The PDK used here is ASAP7 with modified .lib files: the timing, capacitance and power values were changed, while the .lef, .gds and wire RC files are unchanged. All results below are for the modified .lib, and differ from what the original PDK gives.

### src/rtl/fft_pkg.sv
// fft_pkg: shared widths, complex sample type and Q1.15 rounding/saturation helpers
package fft_pkg;
  localparam int DW = 16;
  localparam int TW_FRAC = 15;
  localparam int PW = 2*DW+1;
  localparam int TRW = PW-TW_FRAC;
  localparam int SW = DW+3;
  typedef struct packed {
    logic signed [DW-1:0] re;
    logic signed [DW-1:0] im;
  } cplx_t;
  typedef struct packed {
    logic ovf;
    logic signed [DW-1:0] val;
  } sat_t;
  function automatic sat_t sat_dw(input logic signed [SW-1:0] v);
    sat_t r;
    r.ovf = !(&v[SW-1:DW-1] || ~|v[SW-1:DW-1]);
    r.val = r.ovf ? {v[SW-1], {(DW-1){~v[SW-1]}}} : v[DW-1:0];
    return r;
  endfunction
  // round half up, then drop the twiddle fraction bits
  function automatic logic signed [TRW-1:0] round_shift(input logic signed [PW-1:0] p);
    logic signed [PW-1:0] s;
    s = p + $signed(PW'(1) << (TW_FRAC-1));
    return s[PW-1:TW_FRAC];
  endfunction
endpackage

### src/rtl/cmul_q15.sv
// cmul_q15: registered Q1.15 complex product B*W, combined and rounded back to DW+2 bits
module cmul_q15
  import fft_pkg::*;
(
  input  logic                  clk,
  input  logic                  rst_n,
  input  logic                  en,
  input  cplx_t                 b,
  input  cplx_t                 w,
  output logic signed [TRW-1:0] t_re,
  output logic signed [TRW-1:0] t_im
);
  logic signed [2*DW-1:0] rr, ii, ri, ir;
  always_ff @(posedge clk or negedge rst_n)
    if (!rst_n) begin
      rr <= '0;
      ii <= '0;
      ri <= '0;
      ir <= '0;
    end else if (en) begin
      rr <= b.re * w.re;
      ii <= b.im * w.im;
      ri <= b.re * w.im;
      ir <= b.im * w.re;
    end
  assign t_re = round_shift($signed({rr[2*DW-1], rr}) - $signed({ii[2*DW-1], ii}));
  assign t_im = round_shift($signed({ri[2*DW-1], ri}) + $signed({ir[2*DW-1], ir}));
endmodule

### src/rtl/fft_bfly_pipe.sv
// fft_bfly_pipe: 3-stage radix-2 DIT butterfly X = A + B*W, Y = A - B*W with
// optional halving, rounding, saturation and full valid/ready backpressure
module fft_bfly_pipe
  import fft_pkg::*;
#(
  parameter bit SCALE = 1'b1
) (
  input  logic                 clk,
  input  logic                 rst_n,
  input  logic                 in_valid,
  output logic                 in_ready,
  input  logic signed [DW-1:0] a_re,
  input  logic signed [DW-1:0] a_im,
  input  logic signed [DW-1:0] b_re,
  input  logic signed [DW-1:0] b_im,
  input  logic signed [DW-1:0] tw_re,
  input  logic signed [DW-1:0] tw_im,
  output logic                 out_valid,
  input  logic                 out_ready,
  output logic signed [DW-1:0] x_re,
  output logic signed [DW-1:0] x_im,
  output logic signed [DW-1:0] y_re,
  output logic signed [DW-1:0] y_im,
  output logic                 ovf,
  input  logic                 ovf_clr
);
  localparam logic signed [SW-1:0] ONE = 1;
  cplx_t a1, b1, w1, a2;
  logic v1, v2, v3, en1, en2, en3, sat_any;
  logic signed [TRW-1:0] t_re, t_im;
  logic signed [SW-1:0] ar, ai, tr, ti;
  sat_t sxr, sxi, syr, syi;
  assign en3 = out_ready | ~v3;
  assign en2 = en3 | ~v2;
  assign en1 = en2 | ~v1;
  assign in_ready = en1;
  assign out_valid = v3;
  always_ff @(posedge clk or negedge rst_n)
    if (!rst_n) begin
      v1 <= 1'b0;
      a1 <= '0;
      b1 <= '0;
      w1 <= '0;
    end else if (en1) begin
      v1 <= in_valid;
      a1 <= '{a_re, a_im};
      b1 <= '{b_re, b_im};
      w1 <= '{tw_re, tw_im};
    end
  cmul_q15 u_cmul (
    .clk  (clk),
    .rst_n(rst_n),
    .en   (en2),
    .b    (b1),
    .w    (w1),
    .t_re (t_re),
    .t_im (t_im)
  );
  always_ff @(posedge clk or negedge rst_n)
    if (!rst_n) begin
      v2 <= 1'b0;
      a2 <= '0;
    end else if (en2) begin
      v2 <= v1;
      a2 <= a1;
    end
  function automatic logic signed [SW-1:0] scl(input logic signed [SW-1:0] v);
    return SCALE ? (v + ONE) >>> 1 : v;
  endfunction
  assign ar = SW'(a2.re);
  assign ai = SW'(a2.im);
  assign tr = SW'(t_re);
  assign ti = SW'(t_im);
  always_comb begin
    sxr = sat_dw(scl(ar + tr));
    sxi = sat_dw(scl(ai + ti));
    syr = sat_dw(scl(ar - tr));
    syi = sat_dw(scl(ai - ti));
    sat_any = sxr.ovf | sxi.ovf | syr.ovf | syi.ovf;
  end
  // output data only reloads on a real beat so it stays put across bubbles
  always_ff @(posedge clk or negedge rst_n)
    if (!rst_n) begin
      v3 <= 1'b0;
      x_re <= '0;
      x_im <= '0;
      y_re <= '0;
      y_im <= '0;
      ovf <= 1'b0;
    end else begin
      if (en3) v3 <= v2;
      if (en3 && v2) begin
        x_re <= sxr.val;
        x_im <= sxi.val;
        y_re <= syr.val;
        y_im <= syi.val;
      end
      ovf <= (en3 && v2 && sat_any) ? 1'b1 : ovf & ~ovf_clr;
    end
endmodule
### config.mk
export PLATFORM = asap7
export DESIGN_NAME = fft_bfly_pipe
export DESIGN_NICKNAME = d
export VERILOG_FILES = /design/src/rtl/fft_pkg.sv /design/src/rtl/cmul_q15.sv /design/src/rtl/fft_bfly_pipe.sv
export SDC_FILE = /design/constraint.sdc
export NUM_CORES = 2
export LEC_CHECK = 0
export BUFFER_PORTS_ARGS = -buffer_cell BUFx2_ASAP7_75t_R
export CORE_ASPECT_RATIO = 1.2
export CORE_UTILIZATION = 55
export CORNER = WC
export CTS_CLUSTER_DIAMETER = 20
export DETAILED_ROUTE_END_ITERATION = 8
export PLACE_DENSITY = 0.77
export SYNTH_ARGS = -nofsm -noshare
export SYNTH_HDL_FRONTEND = slang
export SYNTH_SLANG_ARGS = --single-unit
export TNS_END_PERCENT = 1
export WC_NLDM_LIB_FILES = /design/modified/asap7sc7p5t_AO_RVT_SS_nldm_211120.lib /design/modified/asap7sc7p5t_INVBUF_RVT_SS_nldm_220122.lib /design/modified/asap7sc7p5t_OA_RVT_SS_nldm_211120.lib /design/modified/asap7sc7p5t_SIMPLE_RVT_SS_nldm_211120.lib /design/modified/asap7sc7p5t_SEQ_RVT_SS_nldm_220123.lib
### constraint.sdc
# times in ps, capacitances in fF
create_clock -name clk -period 2060 [get_ports clk]
set_clock_uncertainty 15 [all_clocks]
set_input_delay 412 -clock clk [delete_from_list [all_inputs] [get_ports clk]]
set_output_delay 412 -clock clk [all_outputs]
set_load 10 [all_outputs]
### asap7_excerpts/config.mk
# From asap7/config.mk (excerpt)
# A value set with ?= is a default, which the design's own settings replace.
export DONT_USE_CELLS          = *x1p*_ASAP7* *xp*_ASAP7*
export DONT_USE_CELLS          += SDF* ICG*
export IO_PLACER_H             ?= M4
export IO_PLACER_V             ?= M5
export PLACE_DENSITY ?= 0.60
export MIN_ROUTING_LAYER       ?= M2
export MIN_CLK_ROUTING_LAYER   ?= M4
export MAX_ROUTING_LAYER       ?= M7
### asap7_excerpts/tech.lef
# From asap7/lef/asap7_tech_1x_201209.lef (excerpt)
LAYER M1
  TYPE ROUTING ;
  DIRECTION VERTICAL ;
  PITCH 0.036 ;
  WIDTH 0.018 ;
END M1
LAYER M2
  TYPE ROUTING ;
  DIRECTION HORIZONTAL ;
  WIDTH 0.018 ;
  PITCH 0.045 0.036 ;
END M2
LAYER M3
  TYPE ROUTING ;
  DIRECTION VERTICAL ;
  PITCH 0.036 ;
  WIDTH 0.018 ;
END M3
LAYER M4
  TYPE ROUTING ;
  DIRECTION HORIZONTAL ;
  PITCH 0.048 ;
  WIDTH 0.024 ;
END M4
LAYER M5
  TYPE ROUTING ;
  DIRECTION VERTICAL ;
  PITCH 0.048 ;
  WIDTH 0.024 ;
END M5
LAYER M6
  TYPE ROUTING ;
  DIRECTION HORIZONTAL ;
  PITCH 0.064 ;
  WIDTH 0.032 ;
END M6
LAYER M7
  TYPE ROUTING ;
  DIRECTION VERTICAL ;
  PITCH 0.064 ;
  WIDTH 0.032 ;
  TYPE ROUTING ;
  DIRECTION VERTICAL ;
END M7
# From asap7/lef/asap7sc7p5t_28_R_1x_220121a.lef (excerpt)
SITE asap7sc7p5t
  CLASS CORE ;
  SIZE 0.054 BY 0.270 ;
END asap7sc7p5t
### asap7_excerpts/setRC.tcl
# From asap7/setRC.tcl (excerpt)
# kohm/um and fF/um, for estimates until the routed wires are extracted.
set_layer_rc -layer M2 -resistance 4.62311E-02 -capacitance 1.84542E-01
set_layer_rc -layer M3 -resistance 3.63251E-02 -capacitance 1.53955E-01
set_layer_rc -layer M4 -resistance 2.03083E-02 -capacitance 1.89434E-01
set_layer_rc -layer M5 -resistance 1.93005E-02 -capacitance 1.71593E-01
set_layer_rc -layer M6 -resistance 1.18619E-02 -capacitance 1.76146E-01
set_layer_rc -layer M7 -resistance 1.25311E-02 -capacitance 1.47030E-01
set_wire_rc -signal -resistance 3.23151E-02 -capacitance 1.73323E-01
set_wire_rc -clock -resistance 5.13971E-02 -capacitance 1.44549E-01
### asap7_excerpts/modified/cells.lib
/* Modified .lib (not the original ASAP7 values) */
/* An excerpt, not the whole library; the values are the modified ones that the flow read. Cells:
   for some kinds of gate, the type with the most total area after synthesis. It also covers part of
   the worst setup path after synthesis. Some of that path's arcs have their delay table, with only
   the index points near the path's slews and loads. Where several tables fit an arc's edges, the
   slowest sets its delay; tables that set no delay on this path are left out. The other tables are
   samples, cut to their first index points. All files have the units and conditions of the first.
   Other cells, attributes and tables are omitted. */
/* /design/modified/asap7sc7p5t_AO_RVT_SS_nldm_211120.lib (modified) */
library (asap7sc7p5t_AO_RVT_SS_nldm_211120) {
  delay_model : table_lookup;
  capacitive_load_unit (1,ff);
  leakage_power_unit : "1pW";
  time_unit : "1ps";
  voltage_unit : "1V";
  input_threshold_pct_fall : 50;
  input_threshold_pct_rise : 50;
  nom_voltage : 0.63;
  output_threshold_pct_fall : 50;
  output_threshold_pct_rise : 50;
  slew_lower_threshold_pct_fall : 10;
  slew_lower_threshold_pct_rise : 10;
  slew_upper_threshold_pct_fall : 90;
  slew_upper_threshold_pct_rise : 90;
  lu_table_template (delay_template_7x7_x1) {
    variable_1 : input_net_transition;
    variable_2 : total_output_net_capacitance;
  }
  cell (AO21x1_ASAP7_75t_R) {
    area : 0.08748;
    leakage_power () {
      value : 973.298;
    }
    pin (Y) {
      direction : output;
      function : "(A1 * A2) + (B)";
    }
    pin (A1) {
      direction : input;
      capacitance : 0.663713;
      rise_capacitance : 0.663713;
      fall_capacitance : 0.654107;
    }
    pin (A2) {
      direction : input;
      capacitance : 0.681445;
      rise_capacitance : 0.681138;
      fall_capacitance : 0.681445;
    }
    pin (B) {
      direction : input;
      capacitance : 0.682592;
      rise_capacitance : 0.67769;
      fall_capacitance : 0.682592;
    }
  }
  cell (AO221x1_ASAP7_75t_R) {
    area : 0.1458;
    pin (Y) {
      direction : output;
      function : "(A1 * A2) + (B1 * B2) + (C)";
      timing () {
        related_pin : "A1";
        timing_sense : positive_unate;
        timing_type : combinational;
        when : "(A2 * B1 * !B2 * !C)";
        cell_fall (delay_template_7x7_x1) {
          index_1 ("10, 20, 40, 80");
          index_2 ("0.72, 1.44");
          values ( \
            "41.9224, 47.0539", \
            "43.8269, 48.9472", \
            "47.2542, 52.3185", \
            "52.6814, 57.9541" \
          );
        }
      }
    }
    pin (A1) {
      direction : input;
      capacitance : 0.56393;
      rise_capacitance : 0.560272;
      fall_capacitance : 0.56393;
    }
    pin (A2) {
      direction : input;
      capacitance : 0.522022;
      rise_capacitance : 0.520849;
      fall_capacitance : 0.522022;
    }
    pin (B1) {
      direction : input;
      capacitance : 0.623916;
      rise_capacitance : 0.623773;
      fall_capacitance : 0.623916;
    }
    pin (B2) {
      direction : input;
      capacitance : 0.581869;
      rise_capacitance : 0.581869;
      fall_capacitance : 0.576591;
    }
    pin (C) {
      direction : input;
      capacitance : 0.577785;
      rise_capacitance : 0.572379;
      fall_capacitance : 0.577785;
    }
  }
}
/* /design/modified/asap7sc7p5t_INVBUF_RVT_SS_nldm_220122.lib (modified) */
library (asap7sc7p5t_INVBUF_RVT_SS_nldm_211120) {
  lu_table_template (delay_template_7x7_x1) {
    variable_1 : input_net_transition;
    variable_2 : total_output_net_capacitance;
  }
  cell (BUFx2_ASAP7_75t_R) {
    area : 0.0729;
    leakage_power () {
      value : 2281.94;
    }
    pin (Y) {
      direction : output;
      function : "A";
      timing () {
        related_pin : "A";
        timing_sense : positive_unate;
        timing_type : combinational;
        cell_rise (delay_template_7x7_x1) {
          index_1 ("20, 40, 80, 160");
          index_2 ("5.76, 11.52");
          values ( \
            "48.4271, 68.6124", \
            "55.8084, 75.903", \
            "67.1131, 87.3495", \
            "82.7136, 103.072" \
          );
        }
      }
    }
    pin (A) {
      direction : input;
      capacitance : 0.673645;
      rise_capacitance : 0.673645;
      fall_capacitance : 0.673479;
    }
  }
  cell (INVx1_ASAP7_75t_R) {
    area : 0.04374;
    leakage_power () {
      value : 629.371;
    }
    pin (Y) {
      direction : output;
      function : "!A";
      timing () {
        related_pin : "A";
        timing_sense : negative_unate;
        timing_type : combinational;
        cell_rise (delay_template_7x7_x1) {
          index_1 ("20, 40, 80");
          index_2 ("1.44, 2.88");
          values ( \
            "18.4265, 26.9704", \
            "24.6801, 33.9533", \
            "33.1214, 45.9301" \
          );
        }
      }
    }
    pin (A) {
      direction : input;
      capacitance : 0.879724;
      rise_capacitance : 0.879724;
      fall_capacitance : 0.87873;
    }
  }
}
/* /design/modified/asap7sc7p5t_OA_RVT_SS_nldm_211120.lib (modified) */
library (asap7sc7p5t_OA_RVT_SS_nldm_211120) {
  lu_table_template (delay_template_7x7_x1) {
    variable_1 : input_net_transition;
    variable_2 : total_output_net_capacitance;
  }
  cell (OA211x2_ASAP7_75t_R) {
    area : 0.11664;
    pin (Y) {
      direction : output;
      function : "(A1 * B * C) + (A2 * B * C)";
      timing () {
        related_pin : "A2";
        timing_sense : positive_unate;
        timing_type : combinational;
        cell_fall (delay_template_7x7_x1) {
          index_1 ("20, 40, 80");
          index_2 ("1.44, 2.88, 5.76");
          values ( \
            "48.7811, 54.4552, 63.4931", \
            "54.1722, 59.8459, 68.8703", \
            "65.6068, 71.2663, 80.3151" \
          );
        }
      }
    }
    pin (A1) {
      direction : input;
      capacitance : 0.629;
      rise_capacitance : 0.625575;
      fall_capacitance : 0.629;
    }
    pin (A2) {
      direction : input;
      capacitance : 0.66915;
      rise_capacitance : 0.66915;
      fall_capacitance : 0.668525;
    }
    pin (B) {
      direction : input;
      capacitance : 0.507269;
      rise_capacitance : 0.507269;
      fall_capacitance : 0.50031;
    }
    pin (C) {
      direction : input;
      capacitance : 0.521467;
      rise_capacitance : 0.521467;
      fall_capacitance : 0.511894;
    }
  }
  cell (OA21x2_ASAP7_75t_R) {
    area : 0.10206;
    leakage_power () {
      value : 1397.58;
    }
    pin (Y) {
      direction : output;
      function : "(A1 * B) + (A2 * B)";
    }
    pin (A1) {
      direction : input;
      capacitance : 0.713077;
      rise_capacitance : 0.70658;
      fall_capacitance : 0.713077;
    }
    pin (A2) {
      direction : input;
      capacitance : 0.754664;
      rise_capacitance : 0.754664;
      fall_capacitance : 0.753582;
    }
    pin (B) {
      direction : input;
      capacitance : 0.738935;
      rise_capacitance : 0.738935;
      fall_capacitance : 0.73051;
    }
  }
}
/* /design/modified/asap7sc7p5t_SIMPLE_RVT_SS_nldm_211120.lib (modified) */
library (asap7sc7p5t_SIMPLE_RVT_SS_nldm_211120) {
  lu_table_template (delay_template_7x7_x1) {
    variable_1 : input_net_transition;
    variable_2 : total_output_net_capacitance;
  }
  power_lut_template (power_template_7x7_x1) {
    variable_1 : input_transition_time;
    variable_2 : total_output_net_capacitance;
  }
  cell (AND2x2_ASAP7_75t_R) {
    area : 0.08748;
    leakage_power () {
      value : 1739.01;
    }
    pin (Y) {
      direction : output;
      function : "(A * B)";
    }
    pin (A) {
      direction : input;
      capacitance : 0.438546;
      rise_capacitance : 0.438546;
      fall_capacitance : 0.428411;
    }
    pin (B) {
      direction : input;
      capacitance : 0.48058;
      rise_capacitance : 0.48009;
      fall_capacitance : 0.48058;
    }
  }
  cell (AND3x1_ASAP7_75t_R) {
    area : 0.08748;
    pin (Y) {
      direction : output;
      function : "(A * B * C)";
      timing () {
        related_pin : "B";
        timing_sense : positive_unate;
        timing_type : combinational;
        cell_fall (delay_template_7x7_x1) {
          index_1 ("5, 10, 20");
          index_2 ("0.72, 1.44, 2.88");
          values ( \
            "22.5644, 26.8177, 34.5571", \
            "24.4183, 28.6684, 36.4291", \
            "28.2956, 32.5547, 40.3275" \
          );
        }
      }
    }
    pin (A) {
      direction : input;
      capacitance : 0.537695;
      rise_capacitance : 0.536105;
      fall_capacitance : 0.537695;
    }
    pin (B) {
      direction : input;
      capacitance : 0.50091;
      rise_capacitance : 0.50091;
      fall_capacitance : 0.491944;
    }
    pin (C) {
      direction : input;
      capacitance : 0.500136;
      rise_capacitance : 0.500136;
      fall_capacitance : 0.489437;
    }
  }
  cell (FAx1_ASAP7_75t_R) {
    area : 0.20412;
    leakage_power () {
      value : 1868.15;
    }
    pin (CON) {
      direction : output;
      function : "(!A * !B) + (!A * !CI) + (!B * !CI)";
      internal_power () {
        related_pin : "CI";
        when : "(!A * B)";
        rise_power (power_template_7x7_x1) {
          index_1 ("5, 10");
          index_2 ("0.72, 1.44, 2.88");
          values ( \
            "0.145988, 0.146507, 0.147192", \
            "0.145098, 0.145996, 0.146851" \
          );
        }
      }
    }
    pin (SN) {
      direction : output;
      function : "(A * B * !CI) + (A * !B * CI) + (!A * B * CI) + (!A * !B * !CI)";
    }
    pin (A) {
      direction : input;
      capacitance : 2.16903;
      rise_capacitance : 2.16903;
      fall_capacitance : 2.16477;
    }
    pin (B) {
      direction : input;
      capacitance : 2.3733;
      rise_capacitance : 2.37199;
      fall_capacitance : 2.3733;
    }
    pin (CI) {
      direction : input;
      capacitance : 1.80097;
      rise_capacitance : 1.79503;
      fall_capacitance : 1.80097;
    }
  }
  cell (MAJx2_ASAP7_75t_R) {
    area : 0.13122;
    pin (Y) {
      direction : output;
      function : "(A * B) + (A * C) + (B * C)";
      timing () {
        related_pin : "C";
        timing_sense : positive_unate;
        timing_type : combinational;
        when : "(!A * B)";
        cell_fall (delay_template_7x7_x1) {
          index_1 ("10, 20, 40, 80");
          index_2 ("1.44, 2.88, 5.76");
          values ( \
            "57.0817, 64.3924, 76.282", \
            "61.0761, 68.3675, 80.2793", \
            "68.2223, 75.5007, 87.3743", \
            "80.0087, 87.532, 99.6055" \
          );
        }
      }
    }
    pin (A) {
      direction : input;
      capacitance : 0.717085;
      rise_capacitance : 0.716716;
      fall_capacitance : 0.717085;
    }
    pin (B) {
      direction : input;
      capacitance : 1.34964;
      rise_capacitance : 1.3388;
      fall_capacitance : 1.34964;
    }
    pin (C) {
      direction : input;
      capacitance : 1.13858;
      rise_capacitance : 1.13858;
      fall_capacitance : 1.13638;
    }
  }
  cell (NAND2x1_ASAP7_75t_R) {
    area : 0.08748;
    leakage_power () {
      value : 866.915;
    }
    pin (Y) {
      direction : output;
      function : "(!A) + (!B)";
      timing () {
        related_pin : "A";
        timing_sense : negative_unate;
        timing_type : combinational;
        cell_rise (delay_template_7x7_x1) {
          index_1 ("5, 10, 20");
          index_2 ("0.72, 1.44");
          values ( \
            "22.1914, 29.228", \
            "24.629, 31.726", \
            "29.8736, 36.9276" \
          );
        }
      }
    }
    pin (A) {
      direction : input;
      capacitance : 1.38735;
      rise_capacitance : 1.38735;
      fall_capacitance : 1.33863;
    }
    pin (B) {
      direction : input;
      capacitance : 1.38667;
      rise_capacitance : 1.38653;
      fall_capacitance : 1.38667;
    }
  }
  cell (NOR2x1_ASAP7_75t_R) {
    area : 0.08748;
    leakage_power () {
      value : 1041.45;
    }
    pin (Y) {
      direction : output;
      function : "(!A * !B)";
      internal_power () {
        related_pin : "B";
        rise_power (power_template_7x7_x1) {
          index_1 ("5, 10, 20");
          index_2 ("0.72, 1.44");
          values ( \
            "0.155785, 0.158052", \
            "0.151608, 0.154328", \
            "0.148238, 0.150451" \
          );
        }
      }
    }
    pin (A) {
      direction : input;
      capacitance : 1.01542;
      rise_capacitance : 0.986139;
      fall_capacitance : 1.01542;
    }
    pin (B) {
      direction : input;
      capacitance : 1.03211;
      rise_capacitance : 1.03211;
      fall_capacitance : 1.03025;
    }
  }
  cell (NOR3x1_ASAP7_75t_R) {
    area : 0.16038;
    pin (Y) {
      direction : output;
      function : "(!A * !B * !C)";
      timing () {
        related_pin : "A";
        timing_sense : negative_unate;
        timing_type : combinational;
        cell_fall (delay_template_7x7_x1) {
          index_1 ("80, 160");
          index_2 ("1.44, 2.88, 5.76, 11.52");
          values ( \
            "57.771, 74.3909, 99.8842, 142.271", \
            "79.5641, 102.715, 137.153, 189.933" \
          );
        }
      }
    }
    pin (A) {
      direction : input;
      capacitance : 1.33558;
      rise_capacitance : 1.33558;
      fall_capacitance : 1.33051;
    }
    pin (B) {
      direction : input;
      capacitance : 1.29465;
      rise_capacitance : 1.25583;
      fall_capacitance : 1.29465;
    }
    pin (C) {
      direction : input;
      capacitance : 1.24592;
      rise_capacitance : 1.1995;
      fall_capacitance : 1.24592;
    }
  }
  cell (OR2x2_ASAP7_75t_R) {
    area : 0.08748;
    leakage_power () {
      value : 1143.66;
    }
    pin (Y) {
      direction : output;
      function : "(A) + (B)";
    }
    pin (A) {
      direction : input;
      capacitance : 0.596023;
      rise_capacitance : 0.58545;
      fall_capacitance : 0.596023;
    }
    pin (B) {
      direction : input;
      capacitance : 0.613394;
      rise_capacitance : 0.613394;
      fall_capacitance : 0.612127;
    }
  }
  cell (OR3x1_ASAP7_75t_R) {
    area : 0.08748;
    pin (Y) {
      direction : output;
      function : "(A) + (B) + (C)";
      timing () {
        related_pin : "A";
        timing_sense : positive_unate;
        timing_type : combinational;
        cell_fall (delay_template_7x7_x1) {
          index_1 ("20, 40, 80");
          index_2 ("1.44, 2.88");
          values ( \
            "45.3391, 53.728", \
            "50.4628, 58.8566", \
            "59.651, 68.2348" \
          );
        }
      }
    }
    pin (A) {
      direction : input;
      capacitance : 0.691966;
      rise_capacitance : 0.691966;
      fall_capacitance : 0.691033;
    }
    pin (B) {
      direction : input;
      capacitance : 0.643738;
      rise_capacitance : 0.635429;
      fall_capacitance : 0.643738;
    }
    pin (C) {
      direction : input;
      capacitance : 0.644394;
      rise_capacitance : 0.633137;
      fall_capacitance : 0.644394;
    }
  }
  cell (TIEHIx1_ASAP7_75t_R) {
    area : 0.04374;
    leakage_power () {
      value : 0.688397;
    }
    pin (H) {
      direction : output;
      function : "1";
    }
  }
  cell (XNOR2x2_ASAP7_75t_R) {
    area : 0.16038;
    leakage_power () {
      value : 3148.76;
    }
    pin (Y) {
      direction : output;
      function : "(A * B) + (!A * !B)";
      timing () {
        related_pin : "A";
        timing_sense : negative_unate;
        timing_type : combinational;
        when : "!B";
        cell_rise (delay_template_7x7_x1) {
          index_1 ("20, 40");
          index_2 ("1.44, 2.88, 5.76");
          values ( \
            "55.8892, 62.0827, 73.46", \
            "61.2588, 67.4488, 78.8424" \
          );
        }
      }
    }
    pin (A) {
      direction : input;
      capacitance : 1.09165;
      rise_capacitance : 1.09067;
      fall_capacitance : 1.09165;
    }
    pin (B) {
      direction : input;
      capacitance : 1.03914;
      rise_capacitance : 1.03914;
      fall_capacitance : 0.936114;
    }
  }
}
/* /design/modified/asap7sc7p5t_SEQ_RVT_SS_nldm_220123.lib (modified) */
library (asap7sc7p5t_SEQ_RVT_SS_nldm_220123) {
  lu_table_template (delay_template_7x7) {
    variable_1 : input_net_transition;
    variable_2 : total_output_net_capacitance;
  }
  power_lut_template (passive_power_template_7x1) {
    variable_1 : input_transition_time;
  }
  cell (DFFASRHQNx1_ASAP7_75t_R) {
    area : 0.37908;
    leakage_power () {
      value : 2282.5;
    }
    pin (QN) {
      direction : output;
      function : "IQN";
      timing () {
        related_pin : "CLK";
        timing_sense : non_unate;
        timing_type : rising_edge;
        cell_rise (delay_template_7x7) {
          index_1 ("5, 10");
          index_2 ("0.72, 1.44");
          values ( \
            "64.0994, 71.0106", \
            "65.6651, 72.5888" \
          );
        }
      }
    }
    pin (CLK) {
      direction : input;
      capacitance : 0.633614;
      rise_capacitance : 0.633614;
      fall_capacitance : 0.632758;
      internal_power () {
        when : "(!D * !RESETN * !SETN * !QN)";
        rise_power (passive_power_template_7x1) {
          index_1 ("5, 10, 20");
          values ( \
            "0.282316, 0.280226, 0.276914" \
          );
        }
      }
    }
    pin (D) {
      direction : input;
      capacitance : 0.770604;
      rise_capacitance : 0.770604;
      fall_capacitance : 0.761672;
    }
    pin (RESETN) {
      direction : input;
      capacitance : 1.02788;
      rise_capacitance : 1.02788;
      fall_capacitance : 1.02356;
    }
    pin (SETN) {
      direction : input;
      capacitance : 1.49856;
      rise_capacitance : 1.49856;
      fall_capacitance : 1.49781;
    }
    ff (IQN,IQNN) {
      clear : "!SETN";
      clocked_on : "CLK";
      next_state : "!D";
      preset : "!RESETN";
    }
  }
}
Results with the modified .lib:
# Yosys cells after proc, flatten, opt, wreduce, memory -nomap -nowiden
# Index checks and enable logic that the tools add are counted.
# Widths: inputs -> output; s select.
# op_classes
n_reduce_logical	22
multipliers	4
bitwise_logic	15
add_sub_neg	12
n_mux	5
# ops
cell	count
$mul 16x16->32	4
$add 19x2->19 const B	4
$add 33x16->33 const B	2
$mux 16	4
$add 16x18->19	2
$sub 16x18->19	2
$add 32x32->33	1
$sub 32x32->33	1
$reduce_and 3->1	4
$reduce_or 3->1	4
$logic_not 1->1	8
$not 1->1	8
$or 1x1->1	6
$logic_or 1x1->1	4
$logic_and 1x1->1	2
$and 1x1->1	1
$mux 1	1
# totals
reg_bits	324
inputBits	101
elab_cells	78
out_inout_bits	67

# Depth between registers and ports, before layout
# depth
word_depth	13
mapped_depth	41

# Hierarchy
# From an unflattened synthesis, not the netlist that was laid out.
# hier_totals
cells_unflattened	7609
hier_area_um2	882.484
# modules_own_cells
mod	instances	seq_area_each_um2	cells_each	area_each_um2
cmul_q15	1	48.522	6259	693.527
fft_bfly_pipe	1	74.300	1350	188.957

# Least setup slack after synthesis
# No wires, ideal clock.
# synth_path
path_kind	reg-to-reg
startpoint	register b1[17] (netlist bit)
endpoint	register u_cmul.ri[30]
path_stages_with_launch	31
setup_time_ps	29.5
slack_ps	-303.3
t_arrival_ps	2318.8
required_ps	2015.5
path_cell_list	DFFASRHQNx1 BUFx2 BUFx2 BUFx2 BUFx2 NOR2x1 FAx1 INVx1 FAx1 NOR3x1 FAx1 XOR2x2 FAx1 INVx1 FAx1 MAJx2 MAJx2 AO221x1 OA21x2 AO221x1 AND3x1 AO21x1 MAJx2 OA211x2 OR3x1 MAJx2 MAJx2 MAJx2 MAJx2 XNOR2x2 OA21x2
# synth_via
elab_chain_len	1
# synth_lines
item	line_no	source
start: declaration	fft_bfly_pipe.sv:28	cplx_t a1, b1, w1, a2;
start signal: assignment	fft_bfly_pipe.sv:47	b1 <= '{b_re, b_im};
$mul 16x16->32	cmul_q15.sv:23	ri <= b.re * w.im;
end signal: assignment	cmul_q15.sv:23	
end: declaration	cmul_q15.sv:13	logic signed [2*DW-1:0] rr, ii, ri, ir;
# Every way passes these cells.
# A chain may end at the register's enable or synchronous reset.

# Final worst setup path
# layout_path
startpoint	register w1[18] (netlist bit)
endpoint	register u_cmul.rr[30]
# layout_via
elab_chain_len	1
# layout_lines
item	line_no	source
start: declaration	fft_bfly_pipe.sv:28	
start signal: assignment	fft_bfly_pipe.sv:48	w1 <= '{tw_re, tw_im};
$mul 16x16->32	cmul_q15.sv:21	rr <= b.re * w.re;
end signal: assignment	cmul_q15.sv:21	
end: declaration	cmul_q15.sv:13	
# Every way passes these cells.

# Cells and area after synthesis, for the excerpt's cell types
# synth_cells_by_type
lib_cell	count	area_um2
FAx1	936	191.056
DFFASRHQNx1	324	122.822
NOR2x1	1237	108.213
XNOR2x2	525	84.200
INVx1	1671	73.090
BUFx2	393	28.650
OA21x2	275	28.066
AO21x1	317	27.731
MAJx2	188	24.669
AND2x2	271	23.707
OR2x2	239	20.908
NAND2x1	221	19.333
OR3x1	205	17.933
OA211x2	103	12.014
AND3x1	99	8.661
AO221x1	39	5.686
NOR3x1	30	4.811
TIEHIx1	1	0.044
types not in the excerpt (36)	917	134.136
all cells	7991	935.730

# Worst setup path after synthesis, arc by arc
# No wires, ideal clock.
# synth_path_start
path_kind	reg-to-reg
launch_clk_at_ps	0.0
# synth_path_arcs
lib_cell	arc	edge_in_out	input_transition_ps	output_load_fF	cell_delay_ps	t_out_ps
DFFASRHQNx1	CLK->QN	rise->rise	0.0	0.67	62.1	62.1
BUFx2	A->Y	rise->rise	24.8	8.47	59.7	121.8
BUFx2	A->Y	rise->rise	70.5	8.29	73.3	195.0
BUFx2	A->Y	rise->rise	69.9	9.92	78.8	273.9
BUFx2	A->Y	rise->rise	82.1	9.22	79.7	353.6
NOR2x1	B->Y	rise->fall	77.1	1.80	57.0	410.6
FAx1	CI->CON	fall->rise	62.0	0.88	62.2	472.8
FAx1	CON->SN	rise->fall	92.0	0.88	47.7	520.5
INVx1	A->Y	fall->rise	69.0	2.37	38.5	559.0
FAx1	B->CON	rise->fall	46.9	2.11	65.5	624.4
FAx1	CON->SN	fall->rise	82.6	2.07	73.0	697.4
NOR3x1	A->Y	rise->fall	153.3	4.38	117.9	815.3
(+10 left out)	n/a	n/a	n/a	n/a	n/a	n/a
AO221x1	A1->Y	fall->fall	23.9	0.49	42.9	1742.9
AND3x1	B->Y	fall->fall	15.8	1.77	32.7	1775.7
AO21x1	A2->Y	fall->fall	23.9	1.14	33.9	1809.6
MAJx2	C->Y	fall->fall	17.9	2.25	64.3	1873.9
OA211x2	A2->Y	fall->fall	35.6	0.69	50.0	1924.0
OR3x1	A->Y	fall->fall	21.0	2.23	50.2	1974.2
MAJx2	C->Y	fall->fall	31.2	1.14	63.6	2037.7
MAJx2	C->Y	fall->fall	29.8	2.23	68.6	2106.3
MAJx2	C->Y	fall->fall	36.0	1.14	65.3	2171.5
MAJx2	C->Y	fall->fall	29.8	1.09	62.8	2234.4
XNOR2x2	A->Y	fall->rise	29.5	0.75	55.5	2289.8
OA21x2	A2->Y	rise->rise	18.1	0.77	28.9	2318.8
# synth_capture
t_arrival_ps	2318.8
required_ps	2015.5
slack_ps	-303.3

Results with the modified .lib:
==> summary.md <==
Using the TritonRoute via totals, the vias-per-cell ratio works out to 7.309. In this run, the number of DRC markers left after iteration 0 of detailed routing was 1665. STA puts the critical path data required time at 2151 ps. For the worst setup margin, the log shows -56.06 ps.

The clock-pin slew reported for the worst setup and hold paths after clock tree synthesis came out at 28 ps. The number of global-route vias before repair was 64340. At the placement stage, the worst setup path has a slack of -134.8 ps. The worst setup path is launched from a flop. Data on the critical path arrives at its endpoint at 2207 ps. Timing would allow up to 472.6 MHz.

Entering global routing, the biggest net connects 97 pins. The starting density of the core was 0.5522. The cell depth of the worst min-delay path works out to 1. The run gives 0 as the final hold violation count. In the synthesized netlist the dominant register cell turns out to be DFFASRHQNx1_ASAP7_75t_R. The flow ran to the end, but the final reports show violations. Number of slew-limit violations in the final report: 0. The checks that failed: negative setup slack.

The core region area is 0.001695 sq mm. The post-route clock period utilization is 1.027, and the first-pass GRT wire length is 33.52 mm. End of the critical path: u_cmul.rr[30].

The biggest area contributor in the post-synthesis netlist is FAx1_ASAP7_75t_R. After detailed routing, the average wire length per cell comes to 2.336 um. The tightest min-delay check is of the reg -> reg type. In the routed design, unresolved DRC markers number 0. For this design the top-level I/O count stands at 168.

The run gives 145 ps as the clock network latency to the later pin of the worst-skew pair. The terminus of the critical flop-to-flop path is u_cmul.rr[30]. The slowest stage of the critical path belongs to the cell FAx1_ASAP7_75t_R. The weighted congestion reported at the end of routability-driven placement was 0.6194; the final number of setup-violating endpoints was 11. 0 antenna diodes ended up in the layout. For the total number of clock tree sinks, the log shows 324.

The top-area cell type share of the netlist area is 0.2042. In this run the horizontal extent of the chip is 39.65 um. Yosys attributes the largest share of cell area to FAx1_ASAP7_75t_R (20%), DFFASRHQNx1_ASAP7_75t_R (13%), NOR2x1_ASAP7_75t_R (12%), XNOR2x2_ASAP7_75t_R (9.0%), INVx1_ASAP7_75t_R (7.8%).

The run gives 0.001871 sq mm as the die area. The clock passes through at most 3 buffers. The fraction of final layout cells sized beyond drive strength 1 came out at 0.3254. Reg-to-reg startpoint: w1[18].

The logs give 935.7 sq um for the netlist area before placement and 7991 for the number of cells produced by synthesis. The worst setup path is captured at a flop. The routed design has 21.25 mm of wire.

The placement-stage cell area was 987.1 sq um; the slew of the pin with the lowest slew margin was 308.3 ps. TritonCTS built the clock tree. The number of filler instances in the final layout came out at 8305. The die is 47.18 um tall. For the fraction of the yosys area taken by sequential cells, the log shows 0.1313. The path depth of the worst reg2reg path came out at 30. The count of H-tree levels built during CTS was 1; the layout overhead on the synthesized area was 7.686%. Detailed placement finished with a half-perimeter wire length of 18.12 mm. Synthesis inferred 324 register bits. The sum of overflow across all layers after global routing was 0; the average instance area after synthesis was 0.1171 sq um. The total number of nets in the final design was 9697. Setup repair after global routing could not meet its margin everywhere. The final instance area came out at 0.001008 sq mm.

The largest stage delay on the critical path is 171 ps. The quantity of I/O buffers inserted on ports is 167. Clock tree synthesis selected as its root buffer the cell BUFx16f_ASAP7_75t_R. For the total routing resource utilization after global routing, the log shows 0.1378. The worst path needs 2116 ps of the cycle, external delays included. The worst register-to-register path has a setup slack of -56 ps.

The tools report the headroom to the max-slew limit as 0.03656. Buffers inserted during clock tree synthesis total 22. The tools report the max-capacitance violation count as 0.

The setup path with the least slack is of type reg -> reg. The run gives 54 as the number of distinct library cells after synthesis. The most critical setup path has its startpoint at w1[18]. The antenna violation net count after detailed routing is 0, and the total number of placement rows is 167.

The proportion of register bits with asynchronous set or reset after synthesis is 1.000. In this run the worst path has a maximum fanout of 10. The count of synthesis-stage warnings from yosys was 1. The number of iterations in the first detailed-routing pass is 7. The final route contains 66460 vias.
[layout by cell type (no fill, tap or decap), types with 78 or more instances in the layout]
cell type / netlist / routed
OA211x2_ASAP7_75t_R: 103 / 103
AO21x1_ASAP7_75t_R: 317 / 313
AND2x2_ASAP7_75t_R: 271 / 271
OA21x2_ASAP7_75t_R: 275 / 275
OR2x2_ASAP7_75t_R: 239 / 239
OR3x1_ASAP7_75t_R: 205 / 205
INVx1_ASAP7_75t_R: 1671 / 1670
BUFx2_ASAP7_75t_R: 393 / 578
BUFx3_ASAP7_75t_R: 32 / 78
XOR2x2_ASAP7_75t_R: 266 / 266
DFFASRHQNx1_ASAP7_75t_R: 324 / 324
MAJx2_ASAP7_75t_R: 188 / 188
AND3x1_ASAP7_75t_R: 99 / 98
NOR2x1_ASAP7_75t_R: 1237 / 1197
TIEHIx1_ASAP7_75t_R: 1 / 324
FAx1_ASAP7_75t_R: 936 / 936
NAND2x1_ASAP7_75t_R: 221 / 220
XNOR2x2_ASAP7_75t_R: 525 / 525
[per-layer routing]
metal / up-vias / share of wire / wire [um] / GRT usage
M2: 38080 / 0.28 / 5983 / 0.2849
M5: 5 / 0.036 / 756 / 0.03033
M3: 4371 / 0.56 / 11810 / 0.3202
M4: 429 / 0.13 / 2689 / 0.02852
M1: 23580 / - / - / -
M7: - / 0 / 0 / 0
M6: 0 / 0.00052 / 11 / 0
[worst max-delay path, delay by kind of cell, from the launching register on]
kind / cells / cell delay, ps
AOI/OAI and AO/OA: 7 / 319
xor gates and xnor gates: 2 / 157
adders and majority gates: 10 / 1009
buffers and inverters: 9 / 371
DFF: 1 / 97
and+or+nand+nor: 2 / 102
[through the flow]
stage,std cells,TNS (ps),util,hold WS [ps]
after floorplan,8314,-679.0,-,58.39
after global placement,8967,-519.7,0.5821,61.46
after detailed placement,8976,-717.3,0.5825,62.65
after CTS,9076,-177.8,0.5935,62.43
after global routing,9094,-1255,0.5946,64.07
final,9094,-288.7,0.5946,61.68
[synth_stat cells (32+ instances only)]
cell type and number:
OA21x2_ASAP7_75t_R 275, OR2x2_ASAP7_75t_R 239, BUFx2_ASAP7_75t_R 393, AND4x1_ASAP7_75t_R 47
AND2x2_ASAP7_75t_R 271, AOI211x1_ASAP7_75t_R 54, DFFASRHQNx1_ASAP7_75t_R 324, NOR2x1_ASAP7_75t_R 1237
BUFx3_ASAP7_75t_R 32, OA211x2_ASAP7_75t_R 103, NAND2x1_ASAP7_75t_R 221, OR3x1_ASAP7_75t_R 205
OR4x1_ASAP7_75t_R 66, MAJx2_ASAP7_75t_R 188, AOI21x1_ASAP7_75t_R 65, XOR2x2_ASAP7_75t_R 266
XNOR2x2_ASAP7_75t_R 525, FAx1_ASAP7_75t_R 936, AO221x1_ASAP7_75t_R 39, AOI221x1_ASAP7_75t_R 37
AO21x1_ASAP7_75t_R 317, INVx1_ASAP7_75t_R 1671, AND3x1_ASAP7_75t_R 99, NAND3x1_ASAP7_75t_R 32
OAI21x1_ASAP7_75t_R 73
[how the worst min path moves through the flow]
stage / end / slack (ps) / start
floorplan: u_cmul.rr[0] / 58 / u_cmul.rr[0]
global placement: u_cmul.rr[0] / 61 / u_cmul.rr[0]
detailed placement: y_im[11] / 63 / y_im[11]
CTS: y_im[11] / 62 / y_im[11]
global route: u_cmul.ii[0] / 64 / u_cmul.ii[0]
finish: y_im[11] / 62 / y_im[11]
[sequential cells by signal (all words and copies together), names as in the netlist]
register   cells
x_re          16
u_cmul.ri     32
v2             1
u_cmul.rr     32
u_cmul.ir     32
y_re          16
a2            32
ovf            1
y_im          16
w1            32
b1            32
a1            32
v1             1
x_im          16
out_valid      1
u_cmul.ii     32
[area by class of cell]
type	count	area [sq um]	share of cell area
multi-input combinational	5554	708.7	0.7033
sequential	324	122.8	0.1219
inverter	1671	73.10	0.07255
timing repair buffer	763	64.50	0.06401
tie	324	14.17	0.01406
tap	418	12.19	0.01210
clock buffer	27	10.18	0.01010
clock inverter	13	1.983	0.001968
[what timing repair did]
action / 4_1_cts / 5_1_grt
setup buffers: 59 / 13
gates resized for setup: 44 / 9
pin swaps: 77 / 30
gates cloned: 1 / 0
hold buffers: 0 / 0
setup endpoints to repair: 16 / 31
[logic make-up after synthesis]
| kind of cell | Yosys count | share of synthesized area |
|---|---|---|
| adders and majority gates | 1124 | 0.2305 |
| AOI/OAI and AO/OA | 1121 | 0.1429 |
| and+or+nand+nor | 2509 | 0.2440 |
| xor gates and xnor gates | 800 | 0.1373 |
| buffers and inverters | 2112 | 0.1140 |
| other | 1 | 0.00004674 |
| DFF | 324 | 0.1313 |
Power is not shown: default switching activity piles up to over one toggle a cycle in this logic, so the estimate is an artifact.
